`config.mk`:
```
export PLATFORM = ihp-sg13g2
export DESIGN_NAME = fft_out_reorder
export DESIGN_NICKNAME = d
export VERILOG_FILES = /design/src/rtl/fft_out_pkg.sv /design/src/rtl/fft_pingpong_ram.sv /design/src/rtl/fft_out_reorder.sv
export SDC_FILE = /design/constraint.sdc
export NUM_CORES = 1
export LEC_CHECK = 0
export ABC_AREA = 1
export BUFFER_PORTS_ARGS = -buffer_cell sg13g2_buf_4
export CAP_MARGIN = 0
export CORE_MARGIN = 20
export CORE_UTILIZATION = 60
export CTS_CLUSTER_DIAMETER = 50
export DETAILED_ROUTE_END_ITERATION = 10
export HOLD_SLACK_MARGIN = 0.08
export PLACE_DENSITY = 0.79
export RECOVER_POWER = 100
export SETUP_SLACK_MARGIN = 0.5
export SLEW_MARGIN = 20
export SYNTH_ARGS = -nofsm -noshare
export SYNTH_HDL_FRONTEND = slang
export SYNTH_SLANG_ARGS = --single-unit
```
`constraint.sdc`:
```
create_clock -name CLK -period 1.8 [get_ports CLK]
set_input_delay 0.18 -clock CLK [delete_from_list [all_inputs] [get_ports CLK]]
set_output_delay 0.18 -clock CLK [all_outputs]
set_load 0.02 [all_outputs]
```
`src/rtl/fft_out_pkg.sv`:
```
// fft_out_pkg: shared helpers for the FFT output reorder stage.
//   - bitrev(): bit-reverses the low nbits of an index (nbits up to 6).
//   - narrow_val()/narrow_sat(): narrow a (total_bits+1)-bit sample to
//     total_bits, carried in 65/64-bit containers so one function serves
//     any width up to 64.
//   - localparams with the default geometry and output limits.
// Build option: define ROUND_SAT_EN for round-half-up with saturation;
// otherwise narrowing is a plain arithmetic shift (truncation).
package fft_out_pkg;

    localparam int     TOTAL_BITS = 32;
    localparam int     NPOINTS    = 8;
    localparam int     ADDR_W     = $clog2(NPOINTS);
    localparam longint OUT_MAX    = (64'sd1 <<< (TOTAL_BITS - 1)) - 64'sd1;
    localparam longint OUT_MIN    = -(64'sd1 <<< (TOTAL_BITS - 1));

    function automatic logic [5:0] bitrev(input logic [5:0] a, input int nbits);
        logic [5:0] r;
        r = '0;
        for (int i = 0; i < 6; i++) begin
            if (i < nbits) r[i] = a[nbits - 1 - i];
        end
        return r;
    endfunction

    // x is sign-extended to 65 bits; tb is the output width.
    function automatic logic signed [63:0] narrow_val(input logic signed [64:0] x,
                                                      input int tb);
        logic signed [64:0] s;
`ifdef ROUND_SAT_EN
        logic signed [64:0] mx;
        s  = (x + 65'sd1) >>> 1;
        mx = (65'sd1 <<< (tb - 1)) - 65'sd1;
        // Only the largest positive input can round past the output range.
        if (s > mx) s = mx;
`else
        s = x >>> 1;
`endif
        return s[63:0];
    endfunction

`ifdef ROUND_SAT_EN
    function automatic logic narrow_sat(input logic signed [64:0] x, input int tb);
        logic signed [64:0] s;
        s = (x + 65'sd1) >>> 1;
        return (s > ((65'sd1 <<< (tb - 1)) - 65'sd1));
    endfunction
`endif

endpackage

```
`src/rtl/fft_pingpong_ram.sv`:
```
// fft_pingpong_ram: two banks of npoints words, one write port and one
// read port, bank chosen by a single bit on each port.
//   CLK            clock (write is synchronous)
//   i_we           write enable
//   i_wbank/i_waddr/i_wdata  write bank, address, data
//   i_rbank/i_raddr          read bank, address
//   o_rdata        combinational read data
// Contents are never reset.
module fft_pingpong_ram
    import fft_out_pkg::*;
#(
    parameter int DW      = 2 * (TOTAL_BITS + 1),
    parameter int npoints = NPOINTS
) (
    input  logic                       CLK,
    input  logic                       i_we,
    input  logic                       i_wbank,
    input  logic [$clog2(npoints)-1:0] i_waddr,
    input  logic [DW-1:0]              i_wdata,
    input  logic                       i_rbank,
    input  logic [$clog2(npoints)-1:0] i_raddr,
    output logic [DW-1:0]              o_rdata
);
    localparam int AW = $clog2(npoints);

    logic [DW-1:0] r_mem [0:2*npoints-1];

    always_ff @(posedge CLK) begin
        if (i_we) r_mem[{i_wbank, i_waddr}] <= i_wdata;
    end

    assign o_rdata = r_mem[{i_rbank, i_raddr}];

endmodule

```
`src/rtl/fft_out_reorder.sv`:
```
// fft_out_reorder: narrows (total_bits+1)-bit complex samples to total_bits
// and reorders each frame from bit-reversed to natural order through a
// ping-pong buffer, so one frame is written while the previous one is read.
//   CLK, RST     clock, synchronous active-high reset
//   ED           clock enable; all state holds while low
//   START        marks input sample 0 of a frame
//   DIR/DII      input real/imag, signed, total_bits+1 wide
//   DOR/DOI      registered output real/imag, signed, total_bits wide
//   RDY          high with output sample 0 of a frame
//   OVF          sticky saturation flag (only with ROUND_SAT_EN)
// Build option: ROUND_SAT_EN selects rounding with saturation.
module fft_out_reorder
    import fft_out_pkg::*;
#(
    parameter int total_bits = TOTAL_BITS,
    parameter int npoints    = NPOINTS
) (
    input  logic                  CLK,
    input  logic                  RST,
    input  logic                  ED,
    input  logic                  START,
    input  logic [total_bits:0]   DIR,
    input  logic [total_bits:0]   DII,
    output logic [total_bits-1:0] DOR,
    output logic [total_bits-1:0] DOI,
    output logic                  RDY,
    output logic                  OVF
);
    localparam int            AW   = $clog2(npoints);
    localparam int            DW   = 2 * (total_bits + 1);
    localparam logic [AW-1:0] LAST = AW'(npoints - 1);

    logic [AW-1:0]         r_wc;
    logic [AW-1:0]         r_rc;
    logic                  r_wsel;
    logic                  r_wact;
    logic                  r_ract;
    logic [total_bits-1:0] r_dor;
    logic [total_bits-1:0] r_doi;
    logic                  r_rdy;

    logic                  w_we;
    logic [AW-1:0]         w_waddr;
    logic [AW-1:0]         w_raddr;
    logic [DW-1:0]         w_rdata;
    logic signed [64:0]    w_xre;
    logic signed [64:0]    w_xim;
    logic [total_bits-1:0] w_yre;
    logic [total_bits-1:0] w_yim;

    // START always lands at address 0, restarting any partial frame.
    assign w_we    = ED && (START || r_wact);
    assign w_waddr = START ? '0 : r_wc;
    assign w_raddr = AW'(bitrev(6'(r_rc), AW));

    fft_pingpong_ram #(
        .DW      (DW),
        .npoints (npoints)
    ) u_ram (
        .CLK     (CLK),
        .i_we    (w_we),
        .i_wbank (r_wsel),
        .i_waddr (w_waddr),
        .i_wdata ({DIR, DII}),
        .i_rbank (~r_wsel),
        .i_raddr (w_raddr),
        .o_rdata (w_rdata)
    );

    assign w_xre = {{(64-total_bits){w_rdata[DW-1]}}, w_rdata[DW-1:total_bits+1]};
    assign w_xim = {{(64-total_bits){w_rdata[total_bits]}}, w_rdata[total_bits:0]};
    assign w_yre = total_bits'(narrow_val(w_xre, total_bits));
    assign w_yim = total_bits'(narrow_val(w_xim, total_bits));

    always_ff @(posedge CLK) begin
        if (RST) begin
            r_wc   <= '0;
            r_rc   <= '0;
            r_wsel <= 1'b0;
            r_wact <= 1'b0;
            r_ract <= 1'b0;
            r_dor  <= '0;
            r_doi  <= '0;
            r_rdy  <= 1'b0;
        end else if (ED) begin
            if (r_ract) begin
                r_dor <= w_yre;
                r_doi <= w_yim;
                r_rdy <= (r_rc == '0);
                r_rc  <= r_rc + 1'b1;
                if (r_rc == LAST) r_ract <= 1'b0;
            end else begin
                r_rdy <= 1'b0;
            end

            // Placed after the read side: on back-to-back frames the final
            // read and the next frame completion share an edge, and the new
            // read must win.
            if (START) begin
                r_wc   <= AW'(1);
                r_wact <= 1'b1;
            end else if (r_wact) begin
                if (r_wc == LAST) begin
                    r_wc   <= '0;
                    r_wact <= 1'b0;
                    r_wsel <= ~r_wsel;
                    r_rc   <= '0;
                    r_ract <= 1'b1;
                end else begin
                    r_wc <= r_wc + 1'b1;
                end
            end
        end
    end

`ifdef ROUND_SAT_EN
    logic r_ovf;
    always_ff @(posedge CLK) begin
        if (RST) begin
            r_ovf <= 1'b0;
        end else if (ED && r_ract &&
                     (narrow_sat(w_xre, total_bits) || narrow_sat(w_xim, total_bits))) begin
            r_ovf <= 1'b1;
        end
    end
    assign OVF = r_ovf;
`else
    assign OVF = 1'b0;
`endif

    assign DOR = r_dor;
    assign DOI = r_doi;
    assign RDY = r_rdy;

endmodule

```
After elaboration in Yosys (flattened, before gate mapping)
Memories as Yosys holds them, arrays and structs flattened. A register that Yosys moved wholly into a read port is not among the register bits.
Index checks and enable logic that the tools add are counted.
- reduce and logical (&&, ||, !) cells: 7
- add/sub/neg operators: 2
- mux-type cells: 19
- bitwise gates (word level): 2
- equal/unequal tests: 2
- operators by type and width (kind ; number):
    2-to-1 mux 3 bit ; 8
    2-to-1 mux 1 bit ; 11
    adder 3 x 1 -> 3 bit (second input constant) ; 2
    equality test 3 bit (second input constant) ; 2
    AND reduction 2 bit ; 2
    AND reduction 4 bit ; 1
    zero test 3 bit ; 1
    NOT 1 bit ; 2
    nonzero test 2 bit ; 1
    logical AND 1 bit ; 1
    logical OR 1 bit ; 1
- bits of input ports: 70
- memories kept: 1
- flip-flop bits (word level): 10
- bits in writable memories: 1056
- memory list (memory ; words ; width ; read ports ; clocked after memory_dff ; wr ports ; line ; RTL):
    u_ram.r_mem ; 16 ; 66 ; 1 ; 1 ; 1 ; fft_pingpong_ram.sv:26 ; logic [DW-1:0] r_mem [0:2*npoints-1];

Logic depth before layout (Yosys ltp)
Gate-level depths: netlist of run 1.
- word-level depth: 6
- gate-level depth with buffers: 13
- depth with buffers taken out: 9

Hierarchy
A second synthesis of run 1 with hierarchy kept.
- cell total of the unflattened synthesis: 6577
- area total of the unflattened synthesis: 104039.5 um2
- modules (own cells, without submodules) (module ; seq. area each (um2) ; area an instance (um2) ; cells an instance ; times used):
    fft_pingpong_ram ; 51732.2 ; 98275.2 ; 6235 ; 1
    fft_out_reorder ; 3625.2 ; 5764.3 ; 342 ; 1

Worst setup path before layout of run 1
OpenSTA, ideal clock, no wires.
- path type: input to register
- from: input port START
- to: memory u_ram.r_mem[15][11] (netlist name)
- cell stages on the path: 13
- data arrival time: 1030 ps
- library setup time: 126 ps
- buffers on the path: 6
- required time: 1674 ps
- path slack: 644 ps
- cell sequence: buf_8 > nor2_2 > buf_8 > inv_8 > nor2_2 > nand3_1 > buf_4 > nor2_2 > buf_8 > buf_16 > buf_16 > nand2_2 > o21ai_1
- cells in the longest elaborated chain, start to end: 4
- elaborated cells on any way between the ends: 5
- RTL lines (element ; line ; RTL):
    start, declared ; fft_out_reorder.sv:21 ; input logic START,
    logical OR 1 bit ; fft_out_reorder.sv:52 ; assign w_we = ED && (START || r_wact);
    logical AND 1 bit ; fft_out_reorder.sv:52 ;
    2-to-1 mux 1 bit ; fft_pingpong_ram.sv:29 ; if (i_we) r_mem[{i_wbank, i_waddr}] <= i_wdata;
    2-to-1 mux 1 bit (not written as such) ; fft_pingpong_ram.sv:29 ;
    end, declared ; fft_pingpong_ram.sv:26 ;
Several ways; a longest one is shown, not always the timed one.

Worst setup path after layout of run 1
- from: register r_wact
- to: memory u_ram.r_mem[2][44] (netlist name)
- cells in the longest elaborated chain, start to end: 4
- RTL lines (element ; line ; RTL):
    start, declared ; fft_out_reorder.sv:36 ; logic r_wact;
    start signal, assigned ; fft_out_reorder.sv:80 ; r_wact <= 1'b0;
    start signal, assigned ; fft_out_reorder.sv:101 ; r_wact <= 1'b1;
    start signal, assigned ; fft_out_reorder.sv:105 ; r_wact <= 1'b0;
    logical OR 1 bit ; fft_out_reorder.sv:52 ;
    logical AND 1 bit ; fft_out_reorder.sv:52 ;
    2-to-1 mux 1 bit ; fft_pingpong_ram.sv:29 ;
    2-to-1 mux 1 bit (not written as such) ; fft_pingpong_ram.sv:29 ;
No other way between the ends.

==> results of run 1 <==
==> metrics by stage <==
stage                     hold slack (ns)  instance area, um2  cells  worst slack (ns)
after CTS                           0.126              123000   8294             0.434
after floorplan                     0.264              108000   7422             0.644
after global routing                0.182              134000   8424            0.0692
final                               0.232              134000   8424             0.162
after detailed placement            0.279              109000   7911            0.0496
after global placement              0.275              109000   7911             0.119
==> placed cells by master, fill, tap and decap left out, drive strengths merged, types with 3 or more instances in the layout <==
cell type       n
nor2b          52
nand2b        295
dlygate4sd3    67
buf          1436
nor2          202
dfrbpq       1098
nand2        1981
nor4            3
inv           302
nand3         581
nand3b         40
tiehi        1098
o21ai        1107
and2            6
a21oi         143
nor3            7
==> path summary, 6_finish.rpt <==
check | from | to | cells past startpoint
min reg2reg | u_ram.r_mem[7][30]$_DFFE_PP_ | u_ram.r_mem[7][30]$_DFFE_PP_ | 2
min | DII[5] | u_ram.r_mem[15][5]$_DFFE_PP_ | 4
max reg2reg | r_wact$_SDFFE_PP0P_ | u_ram.r_mem[2][44]$_DFFE_PP_ | 11
max | r_wact$_SDFFE_PP0P_ | u_ram.r_mem[2][44]$_DFFE_PP_ | 11
==> cells by family after synthesis <==
kind of cell,Yosys count,share of synthesized area (%)
buf+inv,804,9.79
xor+xnor,1,0.0145
compound gates,1251,11.3
other cells,2,0.0145
simple gates,3169,25.1
flops,1098,53.8
==> cell type report <==
cell class	count	share of cell area, %
flip-flops and latches	1098	40.1
multi-input cells	4421	27.8
repair buffers	1279	17.4
clock buffers	225	7.39
tie cells	1099	5.95
inverters	243	1.02
clock inverters	59	0.302
==> power by group <==
part,total [mW],switching [mW],internal (mW)
combinational,3.28,2.08,1.20
clock,26.5,8.72,17.8
sequential,35.6,0.683,34.9
==> state kept, by name, indices dropped and copies added (netlist names) <==
register / cells
r_rc: 3
r_wact: 1
r_ract: 1
u_ram.r_mem: 1024
r_wc: 3
RDY: 1
DOR: 32
r_wsel: 1
DOI: 32
==> layer usage <==
layer	up-vias	part of all wire, %
Metal4	82	14
Metal2	26000	49
Metal3	4569	38
Metal1	24500	-
Metal5	-	0.21
==> Yosys cell counts, types with 2 or more instances <==
cell	number	share of area (%)
and2_1	6	0.054
nor3_1	6	0.054
nand3b_1	40	0.51
nand3_1	581	5.3
buf_16	5	0.23
nor2b_1	52	0.47
nand2_1	1950	14
nand2_2	31	0.34
buf_8	187	4.4
nor4_1	3	0.033
buf_2	127	1.2
a21oi_1	143	1.3
nor2_2	3	0.033
buf_4	126	1.8
nand2b_1	295	2.7
nor2_1	199	1.4
nand4_1	2	0.022
o21ai_1	1107	10
dfrbpq_1	1098	54
buf_1	116	0.84
inv_1	241	1.3
==> timing repair <==
| action | in CTS | in global routing |
|---|---|---|
| hold buffers | 68 | 0 |
| pin swaps | 18 | 73 |
| setup buffers | 31 | 130 |
| cloned | 0 | 0 |
| resized for setup | 445 | 1264 |
| hold endpoints to repair | 407 | 0 |
| setup endpoints to repair | 1049 | 936 |
==> worst min-delay path, stage by stage <==
cell,delay (ns)
buf_4,0.08
inv_1,0.05
buf_1,0.18
a21oi_2,0.09
==> flow_metrics.env, run 1 <==
export IMPL_status="complete, but fails checks"
export IMPL_violations="fanout limit"
export IMPL_setup_tns_ns=0
export IMPL_rsz0062_at_grt="yes"
export IMPL_critical_path_buf_inv_count=7
export IMPL_clock_sinks=1098
export IMPL_grt_use_metal3_pct=19.6
export IMPL_dieArea_um2=201000
export IMPL_yosysSeqAreaShare_pct=53.8
export IMPL_overflow=0
export IMPL_antenna_found_initial=0
export IMPL_multi_input_area_um2=37300
export IMPL_routed_wl_um=273000
export IMPL_wl_metal2_um=133000
export IMPL_globalRouteTotalUtil_pct=12.9
export IMPL_drv_slew=0
export IMPL_clk_path_buf_depth=4
export IMPL_synth_area_um2=100000
export IMPL_reg2reg_slack_ns=0.16
export IMPL_synth_avg_cell_area_um2=15.8
export IMPL_cts_root_buffer="buf_16"
export IMPL_grt_pass1_wl_um=318000
export IMPL_total_power_mw=65.4
export IMPL_routed_wl_metal4_um=37400
export IMPL_maxSlewHeadroom_pct=87.6
export IMPL_clock_latency_ns=0.42
export IMPL_fp_dieW_um=448
export IMPL_fmax_mhz=610
export IMPL_cpMostUsedCell="buf_16"
export IMPL_hold_viol=0
export IMPL_drv_fanout=1
export IMPL_syn_instance_count=6325
export IMPL_rows=107
export IMPL_area_growth_pct=34.0
export IMPL_p_per_area_nw_per_um2=488
export IMPL_synthFlopType="dfrbpq_1"
export IMPL_antenna_cells=0
export IMPL_critPathTopFamily="buffers and inverters"
export IMPL_drive_above_1_share_pct=15.6
export IMPL_yosysWarnings=1
export IMPL_clkTransAtPathRegs_ns=0.03
export IMPL_finalNetCount=8419
export IMPL_initialDrtViolationCount=5550
export IMPL_cts_tree="built"
export IMPL_grtUsagemetal2_pct=32.7
export IMPL_period_needed_ns=1.64
export IMPL_slowest_stage="nor2_1"
export IMPL_groute_layer_metal4_usage_pct=0.596
export IMPL_final_util_pct=81.2
export IMPL_antenna_left=0
export IMPL_via_count=55100
export IMPL_worstMarginPinSlew_ns=0.312
export IMPL_synth_distinct_cells=28
export IMPL_worstPathArrival_ns=1.90
export IMPL_core_area_um2=165000
export IMPL_metal3_wirelength_um=103000
export IMPL_setup_viol_count_final=0
export IMPL_register_area_um2=53800
export IMPL_io_pin_count=136
export IMPL_synth_seq_cells=1098
export IMPL_remaining_drc_errors=0
export IMPL_worstPathRequired_ns=2.06
export IMPL_vias_per_cell=6.54
export IMPL_wire_per_inst_um=32.4
export IMPL_fp_dieH_um=448
export IMPL_fill_cells=5158
export IMPL_first_pass_iters=5
export IMPL_grt_pass1_vias=46400
export IMPL_cp_max_fo=8
export IMPL_drv_cap=0
export IMPL_fin_crit_sh_pct=91.0
export IMPL_taps=0
export IMPL_dp_hpwl_um=147000
export IMPL_grt_start_max_net_pins=17
export IMPL_crit_type="reg -> reg"
export IMPL_p_leak_nw=3330
export IMPL_cts_buffers=207
export IMPL_slowest_delay_ns=0.22
export IMPL_io_buffers=132
export IMPL_start_util_pct=60.6
export IMPL_htreeDepth=5
export IMPL_grt_busiest_layer="Metal2"
export IMPL_hp_class="in -> reg"
export IMPL_gp_congestion=0.481
export IMPL_finalClockSkew_ns=0.0126
export IMPL_startpoint_type="flop"
export IMPL_crit_chain="o21ai_1, buf_1, nor2_1, buf_1, nand3_1, buf_2, buf_8, buf_16, buf_16, buf_16, o21ai_1"
export IMPL_critPathCaptureType="flop"
export IMPL_vdd_drop_max_mv=24.2
Power figures use the tool's default switching activity.
==> run 2, diff against run 1 <==
- PLACE_DENSITY: 0.79 -> 0.8
==> flow_metrics.env, run 2 (synthesized netlist as in run 1, its figures left out) <==
export IMPL_vdd_drop_max_mv=12.7
export IMPL_worstPathRequired_ns=2.05
export IMPL_cts_buffers=205
export IMPL_hold_path_cell_count=3
export IMPL_via_count=53700
export IMPL_grt_start_max_net_pins=17
export IMPL_p_per_area_nw_per_um2=493
export IMPL_final_cell_area_um2=132000
export IMPL_fill_cells=5443
export IMPL_dieArea_um2=201000
export IMPL_reg2regPathDepth=9
export IMPL_antenna_cells=0
export IMPL_maxSlewHeadroom_pct=80.6
export IMPL_largest_reg_flops=1024
export IMPL_drv_fanout=1
export IMPL_antenna_left=0
export IMPL_final_util_pct=79.8
export IMPL_worstMarginPinSlew_ns=0.487
export IMPL_p_leak_nw=3400
export IMPL_htreeDepth=5
export IMPL_grt_pass1_wl_um=317000
export IMPL_setup_viol_count_final=0
export IMPL_wire_per_inst_um=30.9
export IMPL_start_util_pct=60.6
export IMPL_clkTransAtPathRegs_ns=0.03
export IMPL_cts_root_buffer="buf_16"
export IMPL_overflow=0
export IMPL_rows=107
export IMPL_dp_hpwl_um=145000
export IMPL_initialDrtViolationCount=4884
export IMPL_layout_commonest_cell="nand2_1"
export IMPL_drv_cap=0
export IMPL_layout_common_cells="nand2_1 (1820), o21ai_1 (1107), tiehi (1098)"
export IMPL_grt_pass1_vias=46500
export IMPL_taps=0
export IMPL_remaining_drc_errors=0
export IMPL_cts_tree="built"
export IMPL_io_buffers=132
export IMPL_first_pass_iters=5
export IMPL_area_growth_pct=31.6
export IMPL_rsz0062_at_grt="yes"
export IMPL_io_pin_count=136
export IMPL_cp_max_fo=8
export IMPL_top_register="u_ram.r_mem"
export IMPL_fp_dieW_um=448
export IMPL_status="complete, but fails checks"
export IMPL_drv_slew=0
export IMPL_worstPathArrival_ns=1.89
export IMPL_violations="fanout limit"
export IMPL_core_area_um2=165000
export IMPL_hp_class="in -> reg"
export IMPL_finalClockSkew_ns=0.0140
export IMPL_critPathCaptureType="flop"
export IMPL_fmax_mhz=613
export IMPL_hold_viol=0
export IMPL_clock_sinks=1098
export IMPL_crit_type="reg -> reg"
export IMPL_setup_tns_ns=0
export IMPL_finalNetCount=8378
export IMPL_startpoint_type="flop"
export IMPL_vias_per_cell=6.41
export IMPL_clk_path_buf_depth=4
export IMPL_gp_congestion=0.477
export IMPL_routed_wl_um=259000
export IMPL_dpl_instance_area_um2=109000
export IMPL_fin_crit_sh_pct=90.6
export IMPL_antenna_found_initial=0
export IMPL_drive_above_1_share_pct=14.9
export IMPL_globalRouteTotalUtil_pct=12.8
export IMPL_period_needed_ns=1.63
export IMPL_fp_dieH_um=448
export IMPL_clock_latency_ns=0.42
[run 2: changes by cell type in the layout (fill, tap and decap cells not counted), sizes merged]
| cell | delta |
|---|---|
| buf | -42 |
| dlygate4sd2 | -1 |
| inv | +1 |
[run 2: layout make-up]
type	count	area, um2	share of cell area (%)
repair buffers	1240	21000	15.9
clock inverters	60	405	0.307
tie cells	1099	7980	6.06
inverters	243	1360	1.04
flip-flops and latches	1098	53800	40.9
multi-input cells	4421	37300	28.3
clock buffers	221	9830	7.47
[run 2: power breakdown]
group	internal, mW	total [mW]	switching, mW
logic	1.11	3.09	1.97
registers	34.9	35.6	0.633
clock network	17.6	26.3	8.62
total	53.7	64.9	11.2
[run 2: per-layer routing]
metal / wire length [um] / share of wire (%) / GRT usage [%]
Metal4: 31500 / 12 / 0.318
Metal3: 100000 / 39 / 20.1
Metal5: 298 / 0.11 / 0
Metal2: 128000 / 49 / 31.9
[run 2: worst max-delay path: stages, from the launching register on]
cell      delay [ns]
dfrbpq_1        0.22
inv_1           0.20
nor2_1          0.13
buf_1           0.18
nand3_1         0.12
buf_1           0.10
buf_1           0.12
buf_16          0.11
buf_1           0.11
o21ai_1         0.17
[run 2: per-stage QoR]
stage	total power, mW	hold slack [ns]	instances	setup WS (ns)
2_1_floorplan	37.4	0.264	7422	0.644
3_3_place_gp	37.9	0.275	7896	0.100
3_5_place_dp	38.0	0.278	7897	-0.0113
4_1_cts	63.8	0.118	8280	0.451
5_1_grt	66.1	0.149	8382	0.103
6_report	64.9	0.175	8382	0.169
[run 2: path summary, 6_finish.rpt]
| check | from | to | slack (ns) |
|---|---|---|---|
| worst max-delay path | r_wsel$_SDFFE_PP0P_ | u_ram.r_mem[10][53]$_DFFE_PP_ | 0.17 |
| worst min register to register | u_ram.r_mem[14][15]$_DFFE_PP_ | u_ram.r_mem[14][15]$_DFFE_PP_ | 0.28 |
| worst max register to register | r_wsel$_SDFFE_PP0P_ | u_ram.r_mem[10][53]$_DFFE_PP_ | 0.17 |
| worst min-delay path | DIR[31] | u_ram.r_mem[8][64]$_DFFE_PP_ | 0.18 |
[run 2: repair_timing]
| item | 4_1_cts | 5_1_grt |
|---|---|---|
| hold buffers | 67 | 0 |
| endpoints found under the setup margin | 1030 | 984 |
| gates resized for setup | 517 | 1095 |
| pin swaps | 29 | 140 |
| hold endpoints to repair | 414 | 0 |
| setup buffers | 35 | 102 |
==> run 3, diff against run 2 <==
- SETUP_SLACK_MARGIN: 0.5 -> default
==> flow_metrics.env, run 3 (synthesized netlist as in run 1, its figures left out) <==
export IMPL_status="complete, but fails checks"
export IMPL_violations="fanout limit"
export IMPL_vias_per_cell=5.67
export IMPL_drive_above_1_share_pct=6.12
export IMPL_reg2regPathDepth=7
export IMPL_antenna_left=0
export IMPL_crit_start="START"
export IMPL_globalRouteTotalUtil_pct=12.5
export IMPL_rows=107
export IMPL_taps=0
export IMPL_wl_metal2_um=105000
export IMPL_routed_wl_um=200000
export IMPL_setup_viol_count_final=0
export IMPL_layout_common_cells="nand2_1 (1950), o21ai_1 (1107), dfrbpq_1 (1098), tiehi (1098), buf_1 (822)"
export IMPL_gp_congestion=0.477
export IMPL_clk_path_buf_depth=4
export IMPL_grt_start_max_net_pins=17
export IMPL_dieArea_um2=201000
export IMPL_io_buffers=132
export IMPL_area_growth_pct=19.8
export IMPL_p_per_area_nw_per_um2=533
export IMPL_overflow=0
export IMPL_first_pass_iters=5
export IMPL_fill_cells=7259
export IMPL_hold_viol=0
export IMPL_r2r_end="u_ram.r_mem[13][11]$_DFFE_PP_"
export IMPL_via_count=46700
export IMPL_io_pin_count=136
export IMPL_start_util_pct=60.6
export IMPL_vdd_drop_max_mv=24.4
export IMPL_clock_latency_ns=0.42
export IMPL_clock_sinks=1098
export IMPL_p_leak_nw=3610
export IMPL_fp_dieW_um=448
export IMPL_final_cell_area_um2=120000
export IMPL_dp_hpwl_um=145000
export IMPL_drv_slew=0
export IMPL_cts_tree="built"
export IMPL_htreeDepth=5
export IMPL_reg2reg_slack_ns=0.11
export IMPL_hold_path_startpoint="DIR[31]"
export IMPL_initialDrtViolationCount=2654
export IMPL_clkTransAtPathRegs_ns=0.02
export IMPL_metal3_wirelength_um=85800
export IMPL_antenna_cells=0
export IMPL_worstMarginPinSlew_ns=0.368
export IMPL_grt_pass1_vias=46100
export IMPL_drv_cap=0
export IMPL_finalNetCount=8243
export IMPL_core_area_um2=165000
export IMPL_layout_commonest_cell="nand2_1"
export IMPL_remaining_drc_errors=0
export IMPL_startpoint_type="input port"
export IMPL_worstPathArrival_ns=2.02
export IMPL_period_needed_ns=1.75
export IMPL_routed_wl_metal4_um=8830
export IMPL_largest_reg_flops=1024
export IMPL_crit_type="in -> reg"
export IMPL_worstPathRequired_ns=2.07
export IMPL_finalClockSkew_ns=0.0130
export IMPL_hp_class="in -> reg"
export IMPL_critPathCaptureType="flop"
export IMPL_fin_crit_sh_pct=97.0
export IMPL_cts_root_buffer="buf_16"
export IMPL_drv_fanout=1
export IMPL_cp_max_fo=8
export IMPL_top_register="u_ram.r_mem"
export IMPL_maxSlewHeadroom_pct=85.3
export IMPL_wire_per_inst_um=24.2
export IMPL_grt_pass1_wl_um=312000
export IMPL_cts_buffers=205
export IMPL_worstReg2RegStart="r_wsel$_SDFFE_PP0P_"
export IMPL_fmax_mhz=573
export IMPL_antenna_found_initial=0
export IMPL_whs_endpoint="u_ram.r_mem[1][64]$_DFFE_PP_"
export IMPL_hold_path_cell_count=3
export IMPL_dpl_instance_area_um2=109000
export IMPL_fp_dieH_um=448
export IMPL_holdWs_ns=0.191
-- run 3: worst max-delay path by stage --
stage | endpoint | depth (start not counted)
3_3_place_gp | u_ram.r_mem[9][40]$_DFFE_PP_ | 7
4_1_cts | u_ram.r_mem[5][20]$_DFFE_PP_ | 9
2_1_floorplan | u_ram.r_mem[15][11]$_DFFE_PP_ | 13
5_1_grt | u_ram.r_mem[13][10]$_DFFE_PP_ | 7
6_report | u_ram.r_mem[1][13]$_DFFE_PP_ | 11
3_5_place_dp | u_ram.r_mem[9][14]$_DFFE_PP_ | 9
-- run 3: power by group --
| part | total [mW] | switching (mW) | internal [mW] |
|---|---|---|---|
| sequential | 35.5 | 0.522 | 34.9 |
| combinational | 2.58 | 1.58 | 0.999 |
| clock | 25.8 | 8.18 | 17.6 |
-- run 3: cell type report --
type | instances | area (um2) | area share (%)
Tie cell | 1099 | 7980 | 6.66
Clock buffer | 221 | 9830 | 8.20
Sequential cell | 1098 | 53800 | 44.9
Inverter | 243 | 1340 | 1.12
Multi-Input combinational cell | 4421 | 36400 | 30.4
Clock inverter | 60 | 405 | 0.338
Timing Repair Buffer | 1105 | 10100 | 8.39
-- run 3: stage by stage --
stage / total power, mW / util, % / setup TNS, ns / setup slack, ns / instances
2_1_floorplan: 37.4 / - / 0 / 0.644 / 7422
3_3_place_gp: 37.9 / 66.0 / 0 / 0.100 / 7896
3_5_place_dp: 38.0 / 66.0 / -0.0326 / -0.0113 / 7897
4_1_cts: 63.8 / 72.9 / 0 / 0.140 / 8247
5_1_grt: 65.2 / 72.6 / -0.0120 / -0.00940 / 8247
6_report: 63.8 / 72.6 / 0 / 0.0538 / 8247
-- run 3: repair_timing --
action | in CTS | in global routing
hold endpoints to repair | 414 | 0
setup endpoints to repair | 6 | 6
setup buffers | 3 | 0
gates resized for setup | 0 | 2
hold buffers | 66 | 0
pin swaps | 1 | 0
-- run 3: worst max-delay path: stages --
cell,delay (ns)
dlygate4sd3_1,0.43
buf_4,0.13
nor2_2,0.20
inv_8,0.05
buf_1,0.14
nand3_1,0.10
buf_2,0.18
buf_4,0.18
buf_1,0.22
nand2_1,0.12
o21ai_1,0.07
-- run 3: layer usage --
layer	track usage (%)	share of wire, %
Metal3	19.9	43
Metal4	0.225	4.4
Metal2	31.2	52
Metal5	0	0.097
